$ cat src/rtl/led_scroll_ctrl.sv
// Two-digit 16-segment LED scroll sequencer with a loadable glyph buffer.
// Optional feature: define SCROLL_LOOP_EN to wrap the message endlessly instead of flushing.
module led_scroll_ctrl #(
    parameter int unsigned TICK_DIV = 4194304,
    parameter int unsigned DEPTH    = 32,
    parameter logic [15:0] BLANK    = 16'hFFFF
) (
    input  logic                       clk,
    input  logic                       rst_n,
    input  logic                       wr_valid,
    input  logic [15:0]                wr_data,
    output logic                       wr_ready,
    input  logic                       clr,
    input  logic                       start,
    input  logic                       stop,
    output logic                       busy,
    output logic                       done,
    output logic [$clog2(DEPTH):0]     len,
    output logic [15:0]                led_a,
    output logic [15:0]                led_b
);

    localparam int IDX_W = (DEPTH > 1) ? $clog2(DEPTH) : 1;
    localparam int LEN_W = $clog2(DEPTH) + 1;
    localparam int CNT_W = $clog2(TICK_DIV);

    typedef enum logic [1:0] {IDLE, RUN, FLUSH} state_t;

    state_t            state;
    logic [CNT_W-1:0]  tick_cnt;
    logic [IDX_W-1:0]  rd_idx;
    logic              flush_cnt;
    logic [15:0]       mem [DEPTH];

    logic tick;
    logic last_idx;
    logic wr_fire;

    assign wr_ready = (state == IDLE) && (len < LEN_W'(DEPTH)) && !clr;
    assign wr_fire  = wr_valid && wr_ready;
    assign tick     = (tick_cnt == CNT_W'(TICK_DIV - 1));
    assign last_idx = (LEN_W'(rd_idx) == len - LEN_W'(1));

    // NOTE: the glyph array has no reset; len alone defines which entries are valid,
    // and leaving it unreset lets it map onto plain RAM.
    always_ff @(posedge clk) begin
        if (rst_n && wr_fire)
            mem[len[IDX_W-1:0]] <= wr_data;
    end

    // NOTE: all state here uses non-blocking assignments so every register samples
    // pre-edge values; e.g. led_a <= led_b takes the old right digit.
    always_ff @(posedge clk) begin
        if (!rst_n) begin
            state     <= IDLE;
            busy      <= 1'b0;
            done      <= 1'b0;
            len       <= '0;
            tick_cnt  <= '0;
            rd_idx    <= '0;
            flush_cnt <= 1'b0;
            led_a     <= BLANK;
            led_b     <= BLANK;
        end else begin
            done <= 1'b0;
            case (state)
                IDLE: begin
                    if (clr)
                        len <= '0;
                    else if (wr_fire)
                        len <= len + LEN_W'(1);
                    if (start && !stop && len != '0) begin
                        state    <= RUN;
                        busy     <= 1'b1;
                        tick_cnt <= '0;
                        rd_idx   <= '0;
                    end
                end
                RUN, FLUSH: begin
                    if (stop) begin
                        state <= IDLE;
                        busy  <= 1'b0;
                        led_a <= BLANK;
                        led_b <= BLANK;
                    end else begin
                        tick_cnt <= tick ? '0 : tick_cnt + CNT_W'(1);
                        if (tick) begin
                            led_a <= led_b;
                            if (state == RUN) begin
                                led_b <= mem[rd_idx];
                                if (last_idx) begin
`ifdef SCROLL_LOOP_EN
                                    rd_idx <= '0;
`else
                                    state     <= FLUSH;
                                    flush_cnt <= 1'b0;
`endif
                                end else begin
                                    rd_idx <= rd_idx + IDX_W'(1);
                                end
                            end else begin
                                // Two blank shifts push the last glyph off the left digit.
                                led_b <= BLANK;
                                if (flush_cnt) begin
                                    state <= IDLE;
                                    busy  <= 1'b0;
                                    done  <= 1'b1;
                                end else begin
                                    flush_cnt <= 1'b1;
                                end
                            end
                        end
                    end
                end
                default: state <= IDLE;
            endcase
        end
    end

endmodule

$ cat config.mk
export PLATFORM = ihp-sg13g2
export DESIGN_NAME = led_scroll_ctrl
export DESIGN_NICKNAME = d
export VERILOG_FILES = /design/src/rtl/led_scroll_ctrl.sv
export SDC_FILE = /design/constraint.sdc
export NUM_CORES = 1
export LEC_CHECK = 0
export ABC_CLOCK_PERIOD_IN_PS = 1600
export BUFFER_PORTS_ARGS = -buffer_cell sg13g2_buf_2
export CAP_MARGIN = 20
export CORE_MARGIN = 24
export CORE_UTILIZATION = 30
export DETAILED_ROUTE_END_ITERATION = 10
export SYNTH_ARGS = -nofsm -noshare
export SYNTH_HDL_FRONTEND = slang
export SYNTH_SLANG_ARGS = --single-unit
$ cat constraint.sdc
create_clock -name clk -period 1.6 [get_ports clk]
set_input_delay 0.32 -clock clk [delete_from_list [all_inputs] [get_ports clk]]
set_output_delay 0.32 -clock clk [all_outputs]
set_load 0.005 [all_outputs]
==> summary.md, run 1 <==
| Metric | Value |
|---|---|
| Status | finished, violations left |
| Violated checks | fanout limit |
| Period Utilization, post-route | 0.934 |
| Num CTS Buffers | a little over 90 |
| Syn_area_per_cell | 25.8 um2 |
| Initial detailed-routing violation count | 643 |
| Initial Util | 0.303 |
| Max-cap violations | 0 |
| Metal2 Routed Length | 49900 um |
| Initial antenna violation count | 1 |
| Static leakage | about 7100 nW |
| # Taps | 0 |
| Top_reg_cell synth | dfrbpq_1 |
| Pre-CTS WS | -0.0979 ns |
| # rows | roughly 110 |
| Clk slew on worst S/H paths | 0.03 ns |
| Worst Hold Class | in -> reg |
| Pwr Total | 34.5 mW |
| Die area | 0.211 mm2 |
| Sequential-to-total area share from yosys stat | 0.565 |
| Final Hold Viols | 0 |
| Final setup TNS | 0 ns |
| Placer Congestion | approximately 0.45 |
| Final #Nets | 2832 |
| RSZ-0062 raised after global routing | true |
| First drt pass iteration count | 5 |
| Most frequent CP cell | buf_4 |
| Fill cells | 10.0k |
| Metal3 WL | around 44000 um |
| Clk buf depth | 3 |
| Synth cell types | 37 |
| DR vias/cell | 5.82 |
| WP data required | 1.81 ns |
| Worst Skew | between 0.009 and 0.01 ns |
| Rel. slew slack | 0.858 |
| Mux cell area share after synthesis | 0.295 |
| Drt wl/cell | ~34 um |
| Compound-Gate Fraction of Synth Area | 0.0289 |
| Vias | 16.4k |
| Total wire length | 94600 um |
| Cell count after synthesis | just under 2k |
| Crit path buffers/inverters | 2 |
| Max-slew violation count | 0 |
| Layout cell share with drive strength beyond 1 | 0.123 |
| Worst Path Arrival | 1.71 ns |
| Die height | 460 um |
| # setup viols final | 0 |
| TritonCTS clock tree | done |
| Vias in the first global route | 18.1k |
| Peak VDD IR | 30.0 mV |
| All-Layer GR Usage | 0.0581 |
| CTS root buf | buf_16 |
| Worst Setup Start Kind | register |
| Delay-heaviest family, CP | simple AND/OR/NAND/NOR gates |
| Clock sinks | between 500 and 600 |
| Simple-Gate Fraction of Synth Area | 0.0484 |
| Max-fanout violation count | 1 |
| Core ar. | 0.168 mm2 |
| Peak fanout along the critical path | 8 |
| Critical path's slowest cell | dfrbpq_1 |
| Gr ovfl total | 0 |
| Util after Layout | 0.369 |
| Reg-to-reg slack, setup | 0.10 ns |
| Antenna-violating nets left | 0 |
| Dpl hpwl | 72300 um |
| Yosys warnings | 1 |
| Minimum clock period | 1.50 ns |
| Synth-to-layout area growth | 21.9% |
| Metal4 WL post-DR | 750 um |
| Post-Synthesis Cell Area | 0.0509 mm2 |
| First-pass GRT wire length | 140000 um |
| CP Cell Sequence | nor2b_2 > nand4_1 > buf_4 > or3_1 > nor2_1 > buf_4 > mux2_1 |
| Setup crit end kind | register |
| DRC viols | 0 |
| Maximum number of pins on one net before global-route repair | 17 |
| Yosys reg bits | just under 600 |
| Worst-margin pin slew | 0.355 ns |
| ANT cells | 0 |
| # IOs | between 60 and 70 |
| Final setup margin | 0.105 ns |
| Max incr delay on CP | ~0.22 ns |
| XOR/XNOR share of the synthesized area | 0.00200 |
| Placed Cells | 2716 |
| Die width | 460 um |
| Crit path kind | reg -> reg |
| Final Non-Filler Cells | approximately 2.8k |
| Pwr dens | between 500 and 600 mW/mm2 |
| Clock Latency Late Sink | roughly 0.34 ns |
| Largest family of logic cells by synthesized area | multiplexers |
| IO Port Bufs | between 60 and 70 |
| Max H-tree Level | 4 |
| Fmax | 669 MHz |
flip-flops by register name, indices dropped and copies added, names as in the netlist, named ones only:
name and count:
busy 1, done 1, flush_cnt 1, led_a 16, led_b 16, len 6, mem 512, rd_idx 5
state 2, tick_cnt 22
worst register-to-register path, delay by kind of cell (launching register included):
family,cells,stage delay (ns)
mux,1,0.18
simple gates,4,0.62
buf+inv,2,0.35
flops,1,0.22
placed cells by master (no fill, tap or decap), types with 41 or more instances in the layout:
| cell | instances |
|---|---|
| a21oi_1 | 45 |
| buf_1 | 179 |
| buf_16 | 116 |
| buf_2 | 97 |
| buf_4 | 41 |
| buf_8 | 71 |
| dfrbpq_1 | 587 |
| inv_1 | 41 |
| mux2_1 | 524 |
| mux4_1 | 144 |
| nor2_1 | 100 |
| o21ai_1 | 54 |
| tiehi | 587 |
final cells by class:
class,count,area [um2],share of cell area
clock buffers,98,4450,0.0717
repair buffers,406,5270,0.0849
inverters,41,223,0.00360
flip-flops and latches,587,28800,0.464
tie cells,587,4260,0.0687
multi-input cells,1096,19000,0.307
final timing paths:
path	from	to	cells past startpoint
setup / recovery	len[5]	mem[30][7]	7
hold / removal	wr_data[1]	mem[4][1]	2
setup reg to reg	len[5]	mem[30][7]	7
hold reg to reg	mem[0][9]	mem[0][9]	1
cells by family after synthesis:
kind of cell	Yosys count
other cells	1
simple gates	275
xor+xnor	7
mux	668
buf+inv	290
compound gates	146
flops	587
synthesized netlist by cell type, types with 6 or more instances:
| library cell | instances | area [um2] |
|---|---|---|
| o21ai_1 | 54 | 490 |
| a21o_1 | 8 | 102 |
| buf_1 | 116 | 842 |
| mux2_1 | 524 | 9510 |
| a221oi_1 | 13 | 189 |
| nor2_1 | 101 | 733 |
| nand2b_1 | 8 | 72.6 |
| nand3_1 | 20 | 181 |
| and4_1 | 7 | 102 |
| a21oi_1 | 45 | 408 |
| or2_1 | 6 | 54.4 |
| mux4_1 | 144 | 5490 |
| nand4_1 | 15 | 163 |
| a22oi_1 | 26 | 282 |
| and2_1 | 13 | 118 |
| nor3_1 | 23 | 209 |
| nand2_1 | 35 | 254 |
| buf_4 | 68 | 987 |
| nor2b_1 | 12 | 109 |
| nor4_1 | 6 | 65.3 |
| inv_1 | 41 | 223 |
| buf_8 | 27 | 637 |
| buf_2 | 37 | 336 |
| dfrbpq_1 | 587 | 28800 |
report_power, final:
group | switching (mW) | internal [mW] | total, mW
sequential | 0.0776 | 20.0 | 20.1
clock | 4.47 | 8.89 | 13.4
combinational | 0.560 | 0.486 | 1.05
total | 5.11 | 29.4 | 34.5
layer usage:
layer	track usage	vias up	share of wire
Metal5	0	-	0
Metal4	0	0	0.0079
Metal3	0.0986	138	0.46
Metal2	0.137	7390	0.53
Metal1	-	8854	-
through the flow:
step,hold WS [ns],area (um2)
6_report,0.245,62000
3_5_place_dp,0.309,57500
2_1_floorplan,0.276,55100
5_1_grt,0.185,62000
3_3_place_gp,0.301,57500
4_1_cts,0.184,62000
timing repair:
item	4_1_cts	5_1_grt
setup buffers	0	1
hold buffers	0	0
endpoints found under the hold margin	0	0
endpoints found under the setup margin	0	56
gates resized for setup	0	9
(Power assumes the default switching activity.)
==> run 2, diff against run 1 <==
--- a/config.mk
+++ b/config.mk
@@ -5,12 +5,13 @@
 export SDC_FILE = /design/constraint.sdc
 export NUM_CORES = 1
 export LEC_CHECK = 0
+export ABC_AREA = 1
 export ABC_CLOCK_PERIOD_IN_PS = 1600
 export BUFFER_PORTS_ARGS = -buffer_cell sg13g2_buf_2
-export CAP_MARGIN = 20
 export CORE_MARGIN = 24
 export CORE_UTILIZATION = 30
 export DETAILED_ROUTE_END_ITERATION = 10
+export RECOVER_POWER = 50
 export SYNTH_ARGS = -nofsm -noshare
 export SYNTH_HDL_FRONTEND = slang
 export SYNTH_SLANG_ARGS = --single-unit
==> run 2 against run 1 <==
Compared with the run above: the run ends with fanout limit, setup timing unresolved; clock skew up 0.0051 ns; wire length up 25%; die area up 1.0%; clock power about the same; design area up 6.7%; clock-buffer cell count unchanged; cell count up 58%; combinational power rose to 4.1 times the previous value; sequential share of layout area down 2.9 points; total power up 12%; critical path type unchanged; critical endpoint is now led_a[9]; largest cell class unchanged; highest routed layer is now Metal5.
==> summary.md, run 2 <==
| Metric | Value |
|---|---|
| Vias in the first global route | between 20k and 30k |
| Syn_area_per_cell | roughly 15 um2 |
| Sequential-to-total area share from yosys stat | 0.559 |
| Crit path capture | led_a[9] |
| Synth top cells by count | 692 x o21ai_1, 609 x nand2_1, 587 x dfrbpq_1 |
| # setup viols final | 211 |
| Gr ovfl total | 0 |
| ANT cells | 0 |
| Yosys reg bits | 587 |
| Die area | 0.214 mm2 |
| Metal3 WL | 54000 um |
| # Taps | 0 |
| Area leader, netlist | dfrbpq_1 |
| Vias | 25.2k |
| Hold buffer count at CTS | 0 |
| Reg2reg path depth | 17 |
| TritonCTS clock tree | done |
| CTS root buf | buf_16 |
| Rel. slew slack | 0.805 |
| Worst r2r src | tick_cnt[1] |
| Placer Congestion | 0.488 |
| Cell count after synthesis | around 3.3k |
| Worst-margin pin slew | 0.489 ns |
| Clock sinks | 587 |
| Initial detailed-routing violation count | 1284 |
| Static leakage | just under 7000 nW |
| Switching share of power | 0.190 |
| Comb power frac | 0.111 |
| Final Non-Filler Cells | about 4.5k |
| DRC viols | 0 |
| # IOs | 63 |
| Max FFs per register | 512 |
| Minimum clock period | roughly 2.1 ns |
| Reg-to-reg slack, setup | -0.49 ns |
| Clk slew on worst S/H paths | ~0.030 ns |
| Antenna-violating nets left | 0 |
| Post-Synthesis Cell Area | 0.0515 mm2 |
| Total wire length | 118000 um |
| Final setup margin | -0.489 ns |
| First drt pass iteration count | 5 |
| Max-cap violations | 0 |
| Max-fanout violation count | 1 |
| Worst Skew | 0.0144 ns |
| Num CTS Buffers | 91 |
| Initial antenna violation count | 2 |
| Synth cell types | 27 |
| Yosys warnings | 1 |
| Metal2 Routed Length | approximately 60000 um |
| RSZ-0062 raised after global routing | true |
| Sequential power share | 0.541 |
| First-pass GRT wire length | 177000 um |
| Post-DP Area | slightly above 0.06 mm2 |
| Pre-CTS WS | -0.425 ns |
| Worst Setup Start Kind | register |
| Post-synth top area share | 0.559 |
| Layout cell share with drive strength beyond 1 | 0.123 |
| Start point of the critical path | tick_cnt[1] |
| IO Port Bufs | 62 |
| Most frequent cells in the layout | 692 x o21ai_1, 592 x nand2_1, 587 x tiehi, 585 x dfrbpq_1, 385 x buf_1 |
| Worst Path Arrival | 2.29 ns |
| Synth-to-layout area growth | 28.6% |
| Peak VDD IR | 13.9 mV |
| R2R Path End | led_a[9] |
| Period Utilization, post-route | 1.31 |
| Die width | 462 um |
| Final #Nets | 4468 |
| All-Layer GR Usage | 0.0703 |
| Final instance area | 0.0662 mm2 |
| Crit path kind | reg -> reg |
| Clk buf depth | 3 |
| DR vias/cell | 5.65 |
| Clock Latency Late Sink | 0.35 ns |
| # rows | 108 |
| Dpl hpwl | 89000 um |
| Util after Layout | 0.392 |
| Max H-tree Level | 4 |
| Fmax | 479 MHz |
| Most common cell after layout, fill and taps aside | o21ai_1 |
| Maximum number of pins on one net before global-route repair | 17 |
| Violated checks | fanout limit, setup timing |
| Pwr dens | ~580 mW/mm2 |
| Fill cells | 10.5k |
| WP data required | between 1.5 and 2 ns |
| Setup crit end kind | register |
| Status | finished, violations left |
| Initial Util | 0.305 |
| Top_reg_cell synth | dfrbpq_1 |
| Int Pwr | between 30 and 40 mW |
| Pwr Total | 38.6 mW |
| Drt wl/cell | between 20 and 30 um |
| Clock power share | 0.349 |
| Metal4 WL post-DR | 4080 um |
| Final Hold Viols | 0 |
| Cell types occupying the most area after synthesis | dfrbpq_1 56%, o21ai_1 12%, nand2_1 8.6%, nand3_1 6.0%, buf_1 4.5% |
| Peak fanout along the critical path | 7 |
| Switching pwr | 7.33 mW |
| Max-slew violation count | 0 |
| Worst Hold Class | in -> reg |
| Most common cell in the synthesized netlist | o21ai_1 |
| Placed Cells | 4300 |
| Die height | 462 um |
| Core ar. | 0.169 mm2 |
-- run 2: cell count changes in the layout (fill, tap and decap cells not counted), moves of 67 or more --
| cell | change |
|---|---|
| o21ai_1 | +638 |
| nand2_1 | +559 |
| mux2_1 | -524 |
| nand3_1 | +322 |
| nand2b_1 | +231 |
| buf_1 | +206 |
| inv_1 | +156 |
| a21oi_1 | +144 |
| mux4_1 | -144 |
| buf_2 | +76 |
| buf_4 | +67 |
-- run 2: repair_timing --
action,CTS,global route
gates resized for setup,34,45
endpoints found under the setup margin,496,451
gates cloned,0,0
setup buffers,50,25
pin swaps,9,27
-- run 2: critical path: stages, from the launching register on --
cell and delay [ns]:
dfrbpq_2 0.19, nand2_2 0.06, nor3_2 0.09, nand4_1 0.16
nor3_2 0.14, nand4_1 0.19, nor3_2 0.15, nand4_1 0.18
nor3_2 0.13, nand4_1 0.11, buf_2 0.12, nand2_2 0.03
nand2_2 0.07, buf_8 0.11, inv_8 0.03, buf_8 0.07
nor2_1 0.03, o21ai_1 0.09
-- run 2: worst min path at each step --
stage | cells past startpoint | from | to
5_1_grt | 3 | wr_data[15] | mem[7][15]
6_report | 3 | wr_data[15] | mem[7][15]
3_5_place_dp | 2 | mem[12][12] | mem[12][12]
3_3_place_gp | 2 | mem[25][9] | mem[25][9]
2_1_floorplan | 2 | mem[0][2] | mem[0][2]
4_1_cts | 3 | wr_data[15] | mem[3][15]
-- run 2: power by group through the flow --
stage / combinational [mW] / sequential, mW / clock [mW]
after global routing: 4.71 / 20.9 / 14.0
after floorplan: 2.24 / 20.9 / 0
after CTS: 4.25 / 20.8 / 13.5
after global placement: 4.13 / 21.0 / 0
final: 4.27 / 20.9 / 13.4
after detailed placement: 4.18 / 21.0 / 0
-- run 2: per-layer routing --
layer | part of all wire | vias to the layer above | global-route usage
Metal3 | 0.46 | 541 | 0.119
Metal5 | 0.00085 | - | 0
Metal2 | 0.51 | 11500 | 0.164
Metal1 | - | 13200 | -
Metal4 | 0.034 | 11 | 0.00211
-- run 2: kinds of logic after synthesis --
kind of cell,after synthesis,share of synthesized area
buffers and inverters,528,0.0687
other,1,0.000141
AO/OA/AOI/OAI,910,0.162
flip-flops,587,0.559
AND/OR/NAND/NOR,1304,0.208
XOR/XNOR,8,0.00226
-- run 2: stage by stage --
stage                     hold slack [ns]  setup TNS, ns
after global routing                0.216        -107.28
final                               0.279         -28.47
after detailed placement            0.278         -28.52
after global placement              0.273         -33.99
after floorplan                     0.266         -16.77
after CTS                           0.203         -17.56
-- run 2: area by class of cell --
class,instances,area [um2],area share
Timing Repair Buffer,755,8180,0.124
Sequential cell,587,28800,0.435
Multi-Input combinational cell,2222,19400,0.293
Tie cell,587,4260,0.0644
Inverter,202,1120,0.0169
Clock buffer,98,4450,0.0672
==> run 3, diff against run 2 <==
--- a/config.mk
+++ b/config.mk
@@ -8,8 +8,8 @@
 export ABC_AREA = 1
 export ABC_CLOCK_PERIOD_IN_PS = 1600
 export BUFFER_PORTS_ARGS = -buffer_cell sg13g2_buf_2
-export CORE_MARGIN = 24
-export CORE_UTILIZATION = 30
+export CORE_UTILIZATION = 40
+export CTS_CLUSTER_DIAMETER = 200
 export DETAILED_ROUTE_END_ITERATION = 10
 export RECOVER_POWER = 50
 export SYNTH_ARGS = -nofsm -noshare
==> run 3 against run 2 <==
Compared with the run above: the flow still finishes with violations (fanout limit, setup timing); register-to-register slack worse by 0.02 ns; design area is 0.87% lower; combinational power decreased by 11%.
==> summary.md, run 3 (synthesized netlist as in run 2, its figures left out) <==
| Metric | Value |
|---|---|
| Worst Hold Class | in -> reg |
| Crit path kind | reg -> reg |
| Die area | 0.155 mm2 |
| Violated checks | fanout limit, setup timing |
| Reg2reg path depth | 17 |
| Core ar. | approximately 0.13 mm2 |
| Seq. cell area | about 0.029 mm2 |
| Pwr dens | around 580 mW/mm2 |
| Initial detailed-routing violation count | 1440 |
| Rel. slew slack | 0.809 |
| Layout cell share with drive strength beyond 1 | 0.126 |
| Clk slew on worst S/H paths | around 0.02 ns |
| Dpl hpwl | roughly 86000 um |
| DRC viols | 0 |
| # setup viols final | 53 |
| Hold Startpoint | clr |
| Multi-input logic area | approximately 0.02 mm2 |
| Hold path cells | 4 |
| Util after Layout | 0.516 |
| Clk buf depth | 3 |
| Pre-CTS WS | -0.506 ns |
| Fmax | around 470 MHz |
| Max-fanout violation count | 1 |
| Worst r2r src | tick_cnt[0] |
| Drt wl/cell | 26.2 um |
| Worst Setup Start Kind | register |
| Worst-margin pin slew | 0.478 ns |
| Initial antenna violation count | 0 |
| First drt pass iteration count | 5 |
| Antenna-violating nets left | 0 |
| Die width | ~390 um |
| Max-cap violations | 0 |
| Worst Path Arrival | 2.32 ns |
| All-Layer GR Usage | 0.0953 |
| Critical path's slowest cell | nand4_1 |
| Final #Nets | 4415 |
| Reg-to-reg slack, setup | -0.51 ns |
| Hold buffer count at CTS | 0 |
| Worst Skew | 0.0148 ns |
| Most common cell after layout, fill and taps aside | o21ai_1 |
| Period Utilization, post-route | 1.32 |
| CTS root buf | buf_16 |
| Num CTS Buffers | 91 |
| Vias | between 20k and 25k |
| RSZ-0062 raised after global routing | true |
| Worst Hold End | len[1] |
| Maximum number of pins on one net before global-route repair | 17 |
| IO Port Bufs | 62 |
| Initial Util | 0.404 |
| Peak VDD IR | 24.1 mV |
| Final Hold Viols | 0 |
| Fill cells | 7194 |
| Peak fanout along the critical path | 8 |
| # Taps | 0 |
| Status | finished, violations left |
| Placer Congestion | around 0.44 |
| Worst hold margin | ~0.25 ns |
| Die height | roughly 400 um |
| Max incr delay on CP | about 0.20 ns |
| Most frequent cells in the layout | 692 x o21ai_1, 587 x tiehi, 583 x dfrbpq_1, 581 x nand2_1, 342 x nand3_1 |
| Clock Latency Late Sink | 0.34 ns |
| R2R Path End | led_a[0] |
| Pwr Total | about 38 mW |
| Static leakage | 4230 nW |
| Final instance area | 0.0656 mm2 |
| TritonCTS clock tree | done |
| DR vias/cell | ~5.7 |
| Max FFs per register | approximately 500 |
| First-pass GRT wire length | 172000 um |
| Final setup margin | -0.512 ns |
| Max-slew violation count | 0 |
| Vias in the first global route | 24.6k |
| Total wire length | 115000 um |
| ANT cells | 0 |
| Post-DP Area | between 0.06 and 0.07 mm2 |
| Minimum clock period | 2.11 ns |
| Max H-tree Level | 4 |
| # IOs | 63 |
| # rows | 94 |
| Synth-to-layout area growth | 27.5% |
| Gr ovfl total | 0 |
| Setup crit end kind | register |
| Clock sinks | ~590 |
| WP data required | ~1.8 ns |
| CP Cell Sequence | nand2_2 > nor3_2 > nand4_1 > nor3_2 > nand4_1 > nor3_2 > nand4_1 > nor3_2 > nand4_1 > buf_2 > nand2_2 > nand2_2 > buf_8 > inv_8 > buf_1 > nor2_1 > o21ai_1 |
==> run 3: cell count changes in the layout (fill, tap and decap cells not counted), moves of 2 or more <==
cell,previous run,this run
nor2_2,22,20
buf_4,108,114
buf_1,385,338
nand2_1,592,581
nor2_1,36,38
buf_8,82,75
nand2_2,20,31
dfrbpq_1,585,583
dfrbpq_2,2,4
buf_16,105,101
==> run 3: how the worst max path moves through the flow <==
stage / from / to / slack, ns / depth (start not counted)
2_1_floorplan: tick_cnt[0] / led_a[0] / -0.38 / 16
3_3_place_gp: tick_cnt[1] / led_a[10] / -0.45 / 14
3_5_place_dp: tick_cnt[1] / led_a[7] / -0.51 / 14
4_1_cts: tick_cnt[1] / led_a[4] / -0.45 / 17
5_1_grt: tick_cnt[1] / led_a[4] / -0.74 / 17
6_report: tick_cnt[0] / led_a[0] / -0.51 / 17
==> run 3: what timing repair did <==
action,in CTS,in global routing
setup buffers,12,13
resized for setup,12,96
pin swaps,8,27
setup endpoints to repair,112,515
==> run 3: worst max-delay path: cells and delay by family (launching register included) <==
kind | cells | cell delay (ns)
compound gates | 1 | 0.07
simple gates | 12 | 1.38
buf+inv | 4 | 0.34
flops | 1 | 0.19
==> run 3: area by class of cell <==
cell class	count	area share
clock buffer	98	0.0678
timing repair buffer	702	0.115
tie	587	0.0649
multi-input combinational	2222	0.296
sequential	587	0.438
inverter	202	0.0171
==> run 3: report_power, final <==
group	switching (mW)	total, mW	internal (mW)
Combinational	2.31	3.82	1.52
Clock	4.49	13.4	8.89
Sequential	0.257	20.9	20.6
==> run 3: layer usage <==
metal   global-route usage  vias to the layer above  routed length (um)
Metal1                   -                    13100                   -
Metal2               0.226                    11200               58100
Metal3               0.158                      640               51400
Metal4             0.00311                        6                5460
Metal5                   0                        -                  58
==> run 3: metrics by stage <==
step / std cells / setup TNS [ns]
finish: 4398 / -22.92
global placement: 4277 / -17.27
global route: 4398 / -32.96
detailed placement: 4277 / -20.68
CTS: 4387 / -19.01
floorplan: 3924 / -16.77
